### config.mk
export PLATFORM = asap7
export DESIGN_NAME = mac_requant
export DESIGN_NICKNAME = d
export VERILOG_FILES = /design/src/rtl/mac_requant.sv
export SDC_FILE = /design/constraint.sdc
export NUM_CORES = 1
export LEC_CHECK = 0
export BUFFER_PORTS_ARGS = -buffer_cell BUFx2_ASAP7_75t_R
export CAP_MARGIN = 0
export CELL_PAD_IN_SITES_DETAIL_PLACEMENT = 1
export CELL_PAD_IN_SITES_GLOBAL_PLACEMENT = 1
export CORE_ASPECT_RATIO = 1.2
export CORE_MARGIN = 1.2
export CORE_UTILIZATION = 40
export CORNER = WC
export CTS_CLUSTER_DIAMETER = 50
export DETAILED_ROUTE_END_ITERATION = 8
export GPL_ROUTABILITY_DRIVEN = 0
export PLACE_DENSITY = 0.78
export SLEW_MARGIN = 20
export SYNTH_ARGS = -nofsm -noshare
export SYNTH_HDL_FRONTEND = slang
export SYNTH_SLANG_ARGS = --single-unit
### constraint.sdc
# times in ps, capacitances in fF
create_clock -name CLK -period 2130 [get_ports CLK]
set_clock_uncertainty 15 [all_clocks]
set_input_delay 106.5 -clock CLK [delete_from_list [all_inputs] [get_ports CLK]]
set_output_delay 106.5 -clock CLK [all_outputs]
set_load 3 [all_outputs]
### src/rtl/mac_requant.sv
// mac_requant: bias add, round-half-up arithmetic shift and saturation of MAC accumulators,
// buffered through a 2-entry valid/ready FIFO with a sticky saturation counter.
module mac_requant #(
    parameter int LEN_ACC   = 18,
    parameter int LEN_OUT   = 8,
    parameter int LEN_SHIFT = 4
) (
    input  logic                        CLK,
    input  logic                        SYNC_RST,
    input  logic                        ACC_VALID,
    output logic                        ACC_READY,
    input  logic signed [LEN_ACC-1:0]   ACC_IN,
    input  logic signed [LEN_ACC-1:0]   BIAS,
    input  logic        [LEN_SHIFT-1:0] SHIFT,
    output logic                        OUT_VALID,
    input  logic                        OUT_READY,
    output logic signed [LEN_OUT-1:0]   DATA_OUT,
    output logic                        SAT_FLAG,
    output logic        [15:0]          SAT_COUNT
);
    localparam logic signed [LEN_ACC+1:0] MAX_V = {{(LEN_ACC+3-LEN_OUT){1'b0}}, {(LEN_OUT-1){1'b1}}};
    localparam logic signed [LEN_ACC+1:0] MIN_V = {{(LEN_ACC+3-LEN_OUT){1'b1}}, {(LEN_OUT-1){1'b0}}};
    localparam logic signed [LEN_ACC+1:0] ONE   = {{(LEN_ACC+1){1'b0}}, 1'b1};

    logic                        s1_valid_q, s1_valid_d;
    logic signed [LEN_ACC:0]     s1_sum_q, s1_sum_d;
    logic [LEN_SHIFT-1:0]        s1_shift_q, s1_shift_d;
    logic [LEN_OUT-1:0]          mem_data_q [2];
    logic [LEN_OUT-1:0]          mem_data_d [2];
    logic [1:0]                  mem_sat_q, mem_sat_d;
    logic                        rd_ptr_q, rd_ptr_d, wr_ptr_q, wr_ptr_d;
    logic [1:0]                  cnt_q, cnt_d;
    logic [15:0]                 sat_cnt_q, sat_cnt_d;
    logic                        accept, push, pop, sat_hi, sat_lo, w_sat;
    logic signed [LEN_ACC+1:0]   rnd, r, q;
    logic [LEN_OUT-1:0]          w_data;

    always_comb begin
        pop       = (cnt_q != 2'd0) && OUT_READY;
        push      = s1_valid_q && (cnt_q != 2'd2 || pop);
        // readiness looks only at registered state so OUT_READY never reaches ACC_READY
        ACC_READY = !SYNC_RST && (!s1_valid_q || cnt_q != 2'd2);
        accept    = ACC_VALID && ACC_READY;
        rnd       = (s1_shift_q == '0) ? '0 : ONE << (s1_shift_q - {{(LEN_SHIFT-1){1'b0}}, 1'b1});
        r         = {s1_sum_q[LEN_ACC], s1_sum_q} + rnd;
        q         = r >>> s1_shift_q;
        sat_hi    = q > MAX_V;
        sat_lo    = q < MIN_V;
        w_sat     = sat_hi || sat_lo;
        w_data    = sat_hi ? MAX_V[LEN_OUT-1:0] : sat_lo ? MIN_V[LEN_OUT-1:0] : q[LEN_OUT-1:0];
        s1_valid_d = accept || (s1_valid_q && !push);
        s1_sum_d   = accept ? {ACC_IN[LEN_ACC-1], ACC_IN} + {BIAS[LEN_ACC-1], BIAS} : s1_sum_q;
        s1_shift_d = accept ? SHIFT : s1_shift_q;
        mem_data_d = mem_data_q;
        mem_sat_d  = mem_sat_q;
        if (push) begin
            mem_data_d[wr_ptr_q] = w_data;
            mem_sat_d[wr_ptr_q]  = w_sat;
        end
        wr_ptr_d  = wr_ptr_q ^ push;
        rd_ptr_d  = rd_ptr_q ^ pop;
        cnt_d     = (push && !pop) ? cnt_q + 2'd1 : (pop && !push) ? cnt_q - 2'd1 : cnt_q;
        sat_cnt_d = (push && w_sat && sat_cnt_q != 16'hFFFF) ? sat_cnt_q + 16'd1 : sat_cnt_q;
        OUT_VALID = cnt_q != 2'd0;
        DATA_OUT  = OUT_VALID ? mem_data_q[rd_ptr_q] : '0;
        SAT_FLAG  = OUT_VALID && mem_sat_q[rd_ptr_q];
        SAT_COUNT = sat_cnt_q;
    end

    always_ff @(posedge CLK) begin
        if (SYNC_RST) begin
            s1_valid_q <= 1'b0;
            s1_sum_q   <= '0;
            s1_shift_q <= '0;
            mem_data_q <= '{default: '0};
            mem_sat_q  <= '0;
            rd_ptr_q   <= 1'b0;
            wr_ptr_q   <= 1'b0;
            cnt_q      <= '0;
            sat_cnt_q  <= '0;
        end else begin
            s1_valid_q <= s1_valid_d;
            s1_sum_q   <= s1_sum_d;
            s1_shift_q <= s1_shift_d;
            mem_data_q <= mem_data_d;
            mem_sat_q  <= mem_sat_d;
            rd_ptr_q   <= rd_ptr_d;
            wr_ptr_q   <= wr_ptr_d;
            cnt_q      <= cnt_d;
            sat_cnt_q  <= sat_cnt_d;
        end
    end
endmodule
==> flow_summary_export.csv, run 1 <==
group,metric,value,unit
status,status,"completed",
worst_setup_path,cpMaxStageDelayCell,"DFFHQNx2",
worst_setup_path,critPathArrivalTime,1224,ps
detailed_routing,wl_per_cell,2.42,microns
clocking,cts_max_level,3,
synth,syn-cell-area,106,sq um
pwr,power_frac_seq,0.314,
synth,synth_top_area_frac,0.170,
pwr,p_switching,37.6,uW
cells_and_area,seqCellArea,18.1,sq um
detailed_routing,route.vias.total,8101,
pwr,comb_power_share,0.409,
hold_path,min_path_type,"primary input to flip-flop",
detailed_routing,routed_wl,2530,microns
sta,hold_violations,0,
pwr,intPower,68.5,uW
global_route,overflow,0,
floorplanning,core,260,sq um
sta,period_share,0.546,
sta,worstMarginPinSlew,240,ps
global_route,grt_pass1_wl,3990,microns
floorplanning,fp-row-count,65,
floorplanning,start_util,0.409,
synth,yosysUniqueCellTypes,50,
cells_and_area,multiInputGateArea,76.9,sq um
cells_and_area,syn2layout_area_growth,4.62,%
cells_and_area,final_nets,959,
sta,setup-tns-final,0,ps
synth,async_reset_ff_frac,0,
floorplanning,die-area,350,sq um
placed_design,placed_area,108,sq um
cells_and_area,diodes,0,
synth,yosysSeqAreaShare,0.170,
floorplanning,die_w,17.3,microns
synth,synth.most_common_cell,"INVx1",
synth,synth_ff_type,"DFFHQNx1",
synth,yosysTopAreaCell,"DFFHQNx1",
detailed_routing,drt-vias-per-instance,7.77,
sta,clock.fmax,859,MHz
detailed_routing,antenna_left,0,
synth,synth-seq-cells,62,
clocking,cts_resized,0,
pwr,swShare,0.350,
run,cap_viol_max_count,0,
pwr,ir_worst_vdd,0.000559,V
worst_setup_path,critPathCaptureType,"flip-flop",
sta,drv_slew,0,
worst_setup_path,path_class,"flip-flop to flip-flop",
global_route,grt_pass1_vias,7889,
worst_setup_path,startpoint_type,"flip-flop",
synth,ys_warn_count,1,
clocking,clock_latency,96,ps
floorplanning,io_pins,71,
placed_design,port_buffers,70,
clocking,tritoncts,"done",
pwr,power_frac_clock,0.277,
synth,syn-num-nets,959,
worst_setup_path,worstPathRequired,2190,ps
synth,syn_area_per_cell,0.117,sq um
worst_setup_path,critPathMaxFanout,31,
sta,period_minus_slack,1164,ps
detailed_routing,remaining_drc_errors,0,
worst_setup_path,critPathMaxStageDelay,179,ps
floorplanning,die_h,20.2,microns
cells_and_area,nFillCells,1688,
cells_and_area,layout-drive-gt1-share,0.407,
sta,setup_viol,0,
detailed_routing,dr.pass1.iters,4,
pwr,p_leak,1.33,uW
clocking,cts-buffers-inserted,9,
placed_design,detailed_place_hpwl,1980,microns
clocking,clk_pin_slew,34,ps
clocking,cts_sinks,62,
clocking,cts_setup_buffers,0,
synth,synth_common_cells,"80 x INVx1, 69 x BUFx2, 64 x NAND2x1",
synth,synth_area_leaders,"DFFHQNx1 17%, XNOR2x2 5.3%, NAND2x1 5.3%",
detailed_routing,drt_iter0_drc,186,
sta,rsz0062_at_grt,"false",
worst_setup_path,crit_chain,"BUFx2, AND2x2, AND3x1, FAx1, INVx1, AO21x1, AO33x2, OA211x2, OR3x1, AO32x1, OA221x2, AO21x1, OR4x1, NOR2x2, OR5x1, AND3x1",
global_route,grt_usage,0.0872,
cells_and_area,design_area,111,sq um
clocking,clockBufferDepth,2,
clocking,cts_hold_buf,0,
sta,maxSlewHeadroom,0.249,
global_route,grt_max_degree,50,
synth,synthCells,907,
pwr,powerDensity,967,mW/mm^2
clocking,cts-root-buf,"BUFx4",
==> final timing paths <==
kind,start,endpoint,slack (ps),cells after the start
max,s1_shift_q[0],SAT_COUNT[11],966,16
min,SHIFT[1],s1_shift_q[1],28,2
max reg2reg,s1_shift_q[0],SAT_COUNT[11],966,16
min reg2reg,mem_sat_q[1],mem_sat_q[1],62,1
==> worst max-delay path: cells and delay by family, from the launching register on <==
family | cells | cell delay, ps
compound gates | 6 | 331
flops | 1 | 179
buf+inv | 2 | 154
simple gates | 7 | 399
fa+ha+maj | 1 | 51
==> layer usage <==
layer | track usage | wire length [microns]
M6 | 0 | 0
M5 | 0.0153 | 52
M7 | 0 | 0
M3 | 0.201 | 1390
M2 | 0.180 | 934
M4 | 0.0200 | 150
==> area by class of cell <==
type                       count  area share
sequential                    62       0.163
multi-input combinational    672       0.693
inverter                      82      0.0328
tap                          130      0.0341
timing repair buffer          80      0.0532
clock inverter                 3     0.00263
clock buffer                  13      0.0211
==> through the flow <==
| step | setup slack (ps) | cells | total power, uW | util | hold slack [ps] |
|---|---|---|---|---|---|
| final | 966 | 1042 | 107 | 0.428 | 28.0 |
| after global routing | 932 | 1042 | 111 | 0.428 | 19.7 |
| after CTS | 974 | 1040 | 107 | 0.427 | 25.4 |
| after detailed placement | 978 | 1024 | 78.5 | 0.417 | 63.0 |
| after global placement | 987 | 1024 | 78.1 | 0.417 | 62.5 |
| after floorplan | 1032 | 907 | 73.8 | - | 59.0 |
==> cells by family (layout without fill, tap and decap cells) <==
family / after synthesis / count (layout) / share of synthesized area
flops: 62 / 62 / 0.170
compound gates: 278 / 278 / 0.332
simple gates: 320 / 320 / 0.283
buf+inv: 173 / 178 / 0.105
fa+ha+maj: 28 / 28 / 0.0401
xor+xnor: 46 / 46 / 0.0698
==> registers in the layout, summed over array words and instances (netlist names) <==
register and flops:
SAT_COUNT 16, cnt_q 2, mem_data_q 16, mem_sat_q 2, rd_ptr_q 1, s1_shift_q 4
s1_sum_q 19, s1_valid_q 1, wr_ptr_q 1
==> power by group through the flow <==
stage / clock network [uW] / registers [uW] / logic [uW]
2_1_floorplan: 0 / 31.8 / 42.0
3_3_place_gp: 0 / 34.7 / 43.4
3_5_place_dp: 0 / 34.7 / 43.7
4_1_cts: 29.9 / 33.7 / 43.8
5_1_grt: 30.8 / 33.9 / 45.9
6_report: 29.7 / 33.7 / 43.9
==> cells in the final DEF (no fill, tap or decap), types with 35 or more instances in the layout <==
cell | synthesis | layout
INVx1 | 80 | 79
OR3x1 | 50 | 50
OA21x2 | 48 | 48
AND2x2 | 48 | 48
DFFHQNx1 | 62 | 58
XNOR2x2 | 35 | 35
NAND2x1 | 64 | 64
BUFx2 | 69 | 77
AND3x1 | 39 | 39
OA211x2 | 44 | 44
AO21x1 | 62 | 62
(Power assumes the default switching activity.)
==> run 2, diff against run 1 <==
--- a/config.mk
+++ b/config.mk
@@ -16,7 +16,7 @@
 export CTS_CLUSTER_DIAMETER = 50
 export DETAILED_ROUTE_END_ITERATION = 8
 export GPL_ROUTABILITY_DRIVEN = 0
-export PLACE_DENSITY = 0.78
+export PLACE_DENSITY = 0.8
 export SLEW_MARGIN = 20
 export SYNTH_ARGS = -nofsm -noshare
 export SYNTH_HDL_FRONTEND = slang
==> constraint.sdc (replaced) <==
# times in ps, capacitances in fF
create_clock -name CLK -period 990 [get_ports CLK]
set_clock_uncertainty 15 [all_clocks]
set_input_delay 49.5 -clock CLK [delete_from_list [all_inputs] [get_ports CLK]]
set_output_delay 49.5 -clock CLK [all_outputs]
set_load 3 [all_outputs]
==> run 2 against run 1 <==
Compared with the run above: clock power rose by 87%; flip-flop and latch count stayed put; sequential power grew 100%; die area did not move; fmax rose by 21%; critical path depth down 1; cell count is 5.3% higher; worst setup slack got worse by 940 ps; wire length shrank 0.91%; power increased by 110%; critical endpoint is now SAT_COUNT[13]; largest cell class unchanged.
==> flow_summary_export.csv, run 2 (same netlist as run 1, synthesis figures left out) <==
group,metric,value,unit
hold_path,hp-start,"ACC_VALID",
worst_setup_path,crit_chain,"BUFx6f, AO21x1, OR4x1, OA21x2, OA31x2, OA31x2, XNOR2x1, AND2x2, OR3x1, AO221x1, OA21x2, OR4x2, OA21x2, NAND3x1, AND3x2",
worst_setup_path,path_class,"flip-flop to flip-flop",
worst_setup_path,ff2ff_path_depth,15,
clocking,cts_max_level,3,
worst_setup_path,critPathCaptureType,"flip-flop",
worst_setup_path,critPathArrivalTime,1020,ps
detailed_routing,drt-vias-per-instance,7.65,
worst_setup_path,path_buf_inv,1,
cells_and_area,nFillCells,1751,
global_route,grt_usage,0.0849,
pwr,powerDensity,1960,mW/mm^2
global_route,overflow,0,
sta,maxSlewHeadroom,0.244,
floorplanning,start_util,0.409,
worst_setup_path,worstPathRequired,1048,ps
worst_setup_path,rr_startpoint,"s1_shift_q[0]",
sta,period_share,0.972,
detailed_routing,antenna_left,0,
clocking,clockBufferDepth,2,
worst_setup_path,startpoint_type,"flip-flop",
clocking,clk_pin_slew,36,ps
global_route,grt_pass1_vias,8101,
sta,period_minus_slack,962,ps
clocking,cts_sinks,62,
worst_setup_path,cpMaxStageDelayCell,"DFFHQNx2",
clocking,cts-root-buf,"BUFx4",
cells_and_area,layout-drive-gt1-share,0.443,
cells_and_area,final_common_cell,"BUFx2",
floorplanning,io_pins,71,
status,status,"completed",
sta,rsz0062_at_grt,"false",
sta,drv_slew,0,
floorplanning,fp-row-count,65,
sta,setup-tns-final,0,ps
placed_design,port_buffers,70,
floorplanning,die_h,20.2,microns
pwr,fin_total_pwr,226,uW
hold_path,holdPathStages,3,
worst_setup_path,crit_family,"compound AO/OA/AOI/OAI gates",
cells_and_area,design_area,115,sq um
cells_and_area,syn2layout_area_growth,8.70,%
placed_design,detailed_place_hpwl,1960,microns
detailed_routing,routed_wl,2500,microns
detailed_routing,drt_iter0_drc,165,
sta,worstMarginPinSlew,242,ps
pwr,ir_worst_vdd,0.000759,V
floorplanning,die-area,350,sq um
worst_setup_path,critPathMaxFanout,31,
sta,setup_viol,0,
sta,clock.fmax,1040,MHz
worst_setup_path,cpMostUsedCell,"OA21x2",
sta,hold_ws,7.80,ps
sta,layout_setup_ws,28.0,ps
cells_and_area,diodes,0,
detailed_routing,dr.pass1.iters,4,
clocking,cts-buffers-inserted,9,
floorplanning,core,260,sq um
pwr,p_leak,1.40,uW
hold_path,whs_endpoint,"s1_valid_q",
sta,hold_violations,0,
detailed_routing,wl_per_cell,2.28,microns
cells_and_area,layout_common_cells,"121 x BUFx2, 78 x INVx1, 64 x NAND2x1",
placed_design,placed_area,112,sq um
run,cap_viol_max_count,0,
cells_and_area,largest_register_ffs,19,
clocking,clock_latency,95,ps
worst_setup_path,regToRegEndpoint,"SAT_COUNT[13]",
global_route,grt_pass1_wl,3940,microns
worst_setup_path,critPathLaunch,"s1_shift_q[0]",
detailed_routing,route.vias.total,8396,
global_route,grt_max_degree,47,
placed_design,dp_slack,-38.3,ps
worst_setup_path,regToRegSetupSlack,28,ps
cells_and_area,final_nets,1014,
hold_path,min_path_type,"primary input to flip-flop",
floorplanning,die_w,17.3,microns
detailed_routing,remaining_drc_errors,0,
worst_setup_path,critPathMaxStageDelay,127,ps
clocking,tritoncts,"done",
cells_and_area,top_register,"s1_sum_q",
==> run 2: worst max-delay path by stage <==
stage | to | slack, ps | cells after the start
floorplan | SAT_COUNT[8] | -16 | 21
global placement | s1_sum_q[17] | -23 | 25
detailed placement | s1_sum_q[17] | -38 | 25
CTS | SAT_COUNT[13] | 15 | 16
global route | SAT_COUNT[15] | 3 | 16
finish | SAT_COUNT[13] | 28 | 15
==> run 2: metrics by stage <==
stage | util | std cells
2_1_floorplan | - | 907
3_3_place_gp | 0.430 | 1065
3_5_place_dp | 0.430 | 1065
4_1_cts | 0.442 | 1090
5_1_grt | 0.444 | 1097
6_report | 0.444 | 1097
==> run 2: cell type report <==
class / count / area, sq um / share of cell area
tap: 130 / 3.79 / 0.0329
sequential: 62 / 18.1 / 0.157
clock inverter: 2 / 0.190 / 0.00164
inverter: 82 / 3.66 / 0.0317
multi-input combinational: 672 / 77.0 / 0.668
timing repair buffer: 135 / 10.5 / 0.0910
clock buffer: 14 / 2.04 / 0.0177
==> run 2: worst reg2reg max path, stage by stage (launching register included) <==
cell      delay [ps]
DFFHQNx2         127
BUFx6f            59
AO21x1            54
OR4x1             74
OA21x2            53
OA31x2            40
OA31x2            54
XNOR2x1           44
AND2x2            43
OR3x1             50
AO221x1           60
OA21x2            42
OR4x2             94
OA21x2            55
NAND3x1           32
AND3x2            47
==> run 2: power by group <==
part | total, uW | switching, uW | internal (uW)
Combinational | 101 | 51.7 | 48.4
Sequential | 68.8 | 5.41 | 63.2
Clock | 55.4 | 23.1 | 32.3
Total | 226 | 80.2 | 144
==> run 2: metal layers <==
| metal | wire (microns) | share of wire | GRT usage | vias to the layer above |
|---|---|---|---|---|
| M1 | - | - | - | 3325 |
| M2 | 914 | 0.37 | 0.173 | 4696 |
| M3 | 1380 | 0.55 | 0.198 | 319 |
| M4 | 144 | 0.058 | 0.0154 | 54 |
| M5 | 62 | 0.025 | 0.0182 | 2 |
| M6 | 1 | 0.00040 | 0 | 0 |
| M7 | 0 | 0 | 0 | - |
==> run 2: repair_timing <==
action	CTS	global route
setup endpoints to repair	0	9
setup buffers	0	4
endpoints found under the hold margin	5	1
hold buffers	9	1
gates resized for setup	0	2
==> run 3, diff against run 2 <==
==> constraint.sdc (replaced) <==
# times in ps, capacitances in fF
create_clock -name CLK -period 820 [get_ports CLK]
set_clock_uncertainty 15 [all_clocks]
set_input_delay 41 -clock CLK [delete_from_list [all_inputs] [get_ports CLK]]
set_output_delay 41 -clock CLK [all_outputs]
set_load 3 [all_outputs]
==> run 3 against run 2 <==
Compared with the run above: utilization grew 6.1 points; the run now ends with setup timing unresolved; register-to-register slack got worse by 140 ps; power rose by 32%; worst setup slack worse by 140 ps; clock power grew 21%; highest routed layer is now M5; non-clock buffer count rose by 180.
==> flow_summary_export.csv, run 3 (same netlist as run 1, synthesis figures left out) <==
group,metric,value,unit
floorplanning,io_pins,71,
worst_setup_path,regToRegSetupSlack,-113,ps
clocking,clockBufferDepth,2,
cells_and_area,fin_cells,1279,
detailed_routing,wl_per_cell,2.30,microns
sta,worstMarginPinSlew,176,ps
placed_design,placed_area,125,sq um
sta,setup_viol,36,
cells_and_area,diodes,0,
worst_setup_path,path_class,"flip-flop to flip-flop",
floorplanning,die_w,17.3,microns
pwr,p_leak,1.73,uW
worst_setup_path,regToRegEndpoint,"SAT_COUNT[8]",
clocking,clock_latency,94,ps
detailed_routing,dr.pass1.iters,4,
clocking,cts-buffers-inserted,9,
clocking,cts_max_level,3,
worst_setup_path,critPathCaptureType,"flip-flop",
sta,clock.fmax,1070,MHz
sta,setup-tns-final,-3198,ps
global_route,grt_pass1_wl,4590,microns
hold_path,whs_endpoint,"s1_sum_q[18]",
hold_path,min_path_type,"primary input to flip-flop",
cells_and_area,syn2layout_area_growth,23.6,%
detailed_routing,drt_iter0_drc,139,
hold_path,holdPathStages,3,
clocking,tritoncts,"done",
placed_design,dp_slack,-209,ps
cells_and_area,top_register,"s1_sum_q",
cells_and_area,final_core_util,0.505,
sta,hold_violations,0,
pwr,powerDensity,2270,mW/mm^2
worst_setup_path,critPathMaxStageDelay,110,ps
worst_setup_path,startpoint_type,"flip-flop",
floorplanning,core,260,sq um
detailed_routing,remaining_drc_errors,0,
worst_setup_path,crit_chain,"BUFx10, NAND2x2, OR4x1, NAND2x1, BUFx2, AOI21x1, OA31x2, OA211x2, OR3x1, AO32x1, OA221x2, AO21x1, OR4x1, BUFx6f, OA21x2, AO21x1, OA211x2",
worst_setup_path,rr_startpoint,"s1_shift_q[1]",
placed_design,port_buffers,70,
detailed_routing,antenna_left,0,
floorplanning,die_h,20.2,microns
sta,rsz0062_at_grt,"true",
sta,layout_setup_ws,-113,ps
floorplanning,fp-row-count,65,
cells_and_area,final_nets,1196,
worst_setup_path,cpMaxStageDelayCell,"DFFHQNx2",
clocking,cts-root-buf,"BUFx4",
cells_and_area,layout-drive-gt1-share,0.534,
floorplanning,start_util,0.409,
worst_setup_path,critPathArrivalTime,1008,ps
floorplanning,die-area,350,sq um
cells_and_area,largest_register_ffs,19,
cells_and_area,layout_common_cells,"255 x BUFx2, 77 x INVx1, 65 x NAND2x1",
detailed_routing,route.vias.total,9339,
status,failed_checks,"setup timing",
cells_and_area,design_area,131,sq um
sta,period_share,1.14,
status,status,"finished with violations",
clocking,clk_pin_slew,35,ps
detailed_routing,routed_wl,2940,microns
clocking,cts_sinks,62,
placed_design,dp.cells,1229,
global_route,grt_max_degree,31,
cells_and_area,final_common_cell,"BUFx2",
sta,drv_slew,0,
placed_design,detailed_place_hpwl,2240,microns
sta,period_minus_slack,933,ps
sta,maxSlewHeadroom,0.449,
run,cap_viol_max_count,0,
worst_setup_path,worstPathRequired,895,ps
detailed_routing,drt-vias-per-instance,7.30,
pwr,ir_worst_vdd,0.000900,V
worst_setup_path,ff2ff_path_depth,17,
global_route,grt_usage,0.100,
global_route,overflow,0,
global_route,grt_pass1_vias,9283,
worst_setup_path,critPathMaxFanout,25,
hold_path,hp-start,"BIAS[17]",
-- run 3: cell types whose count changed in the layout (fill, tap and decap cells not counted), sizes merged --
cell	before	now
NAND2	67	68
BUF	149	329
NOR2	27	28
-- run 3: where the power goes --
| group | switching (uW) | internal, uW | total [uW] | leakage (uW) |
|---|---|---|---|---|
| clock network | 28.0 | 38.9 | 67.0 | 0.0416 |
| logic | 71.3 | 76.5 | 149 | 1.52 |
| registers | 5.29 | 76.3 | 81.8 | 0.169 |
| total | 105 | 192 | 298 | 1.73 |
-- run 3: layout make-up --
class | instances | area, sq um
Tap cell | 130 | 3.79
Clock buffer | 14 | 2.04
Clock inverter | 2 | 0.190
Timing Repair Buffer | 315 | 25.8
Fill cell | 1864 | 128
Inverter | 82 | 3.69
Sequential cell | 62 | 18.1
Multi-Input combinational cell | 674 | 77.6
-- run 3: worst max-delay path by stage --
stage / start / endpoint / slack (ps) / cells past startpoint
6_report: s1_shift_q[1] / SAT_COUNT[8] / -113 / 17
2_1_floorplan: s1_shift_q[0] / SAT_COUNT[8] / -185 / 21
3_5_place_dp: ACC_IN[0] / s1_sum_q[17] / -209 / 25
5_1_grt: s1_shift_q[1] / SAT_COUNT[8] / -126 / 17
4_1_cts: s1_shift_q[1] / SAT_COUNT[8] / -101 / 17
3_3_place_gp: ACC_IN[0] / s1_sum_q[17] / -200 / 25
-- run 3: through the flow --
step	hold WS, ps	total power [uW]
after floorplan	43.1	192
after global placement	61.2	224
after detailed placement	63.1	226
after CTS	3.30	296
after global routing	0.451	307
final	4.73	298
-- run 3: worst max-delay path, delay by kind of cell, from the launching register on --
kind                   cells  cell delay (ps)
AND/OR/NAND/NOR            5              245
buffers and inverters      3              127
flip-flops                 1              110
AO/OA/AOI/OAI              9              415
-- run 3: timing repair --
item | 4_1_cts | 5_1_grt
pin swaps | 22 | 8
resized for setup | 35 | 4
cloned | 2 | 0
endpoints found under the hold margin | 8 | 0
hold buffers | 13 | 0
endpoints found under the setup margin | 35 | 35
setup buffers | 14 | 3
-- run 3: per-layer routing --
layer,vias up,global-route usage,part of all wire,wire [microns]
M5,0,0.0214,0.028,82
M7,-,0,0,0
M2,5163,0.189,0.33,957
M1,3691,-,-,-
M4,72,0.0186,0.068,200
M3,413,0.246,0.58,1700
M6,0,0,0,0
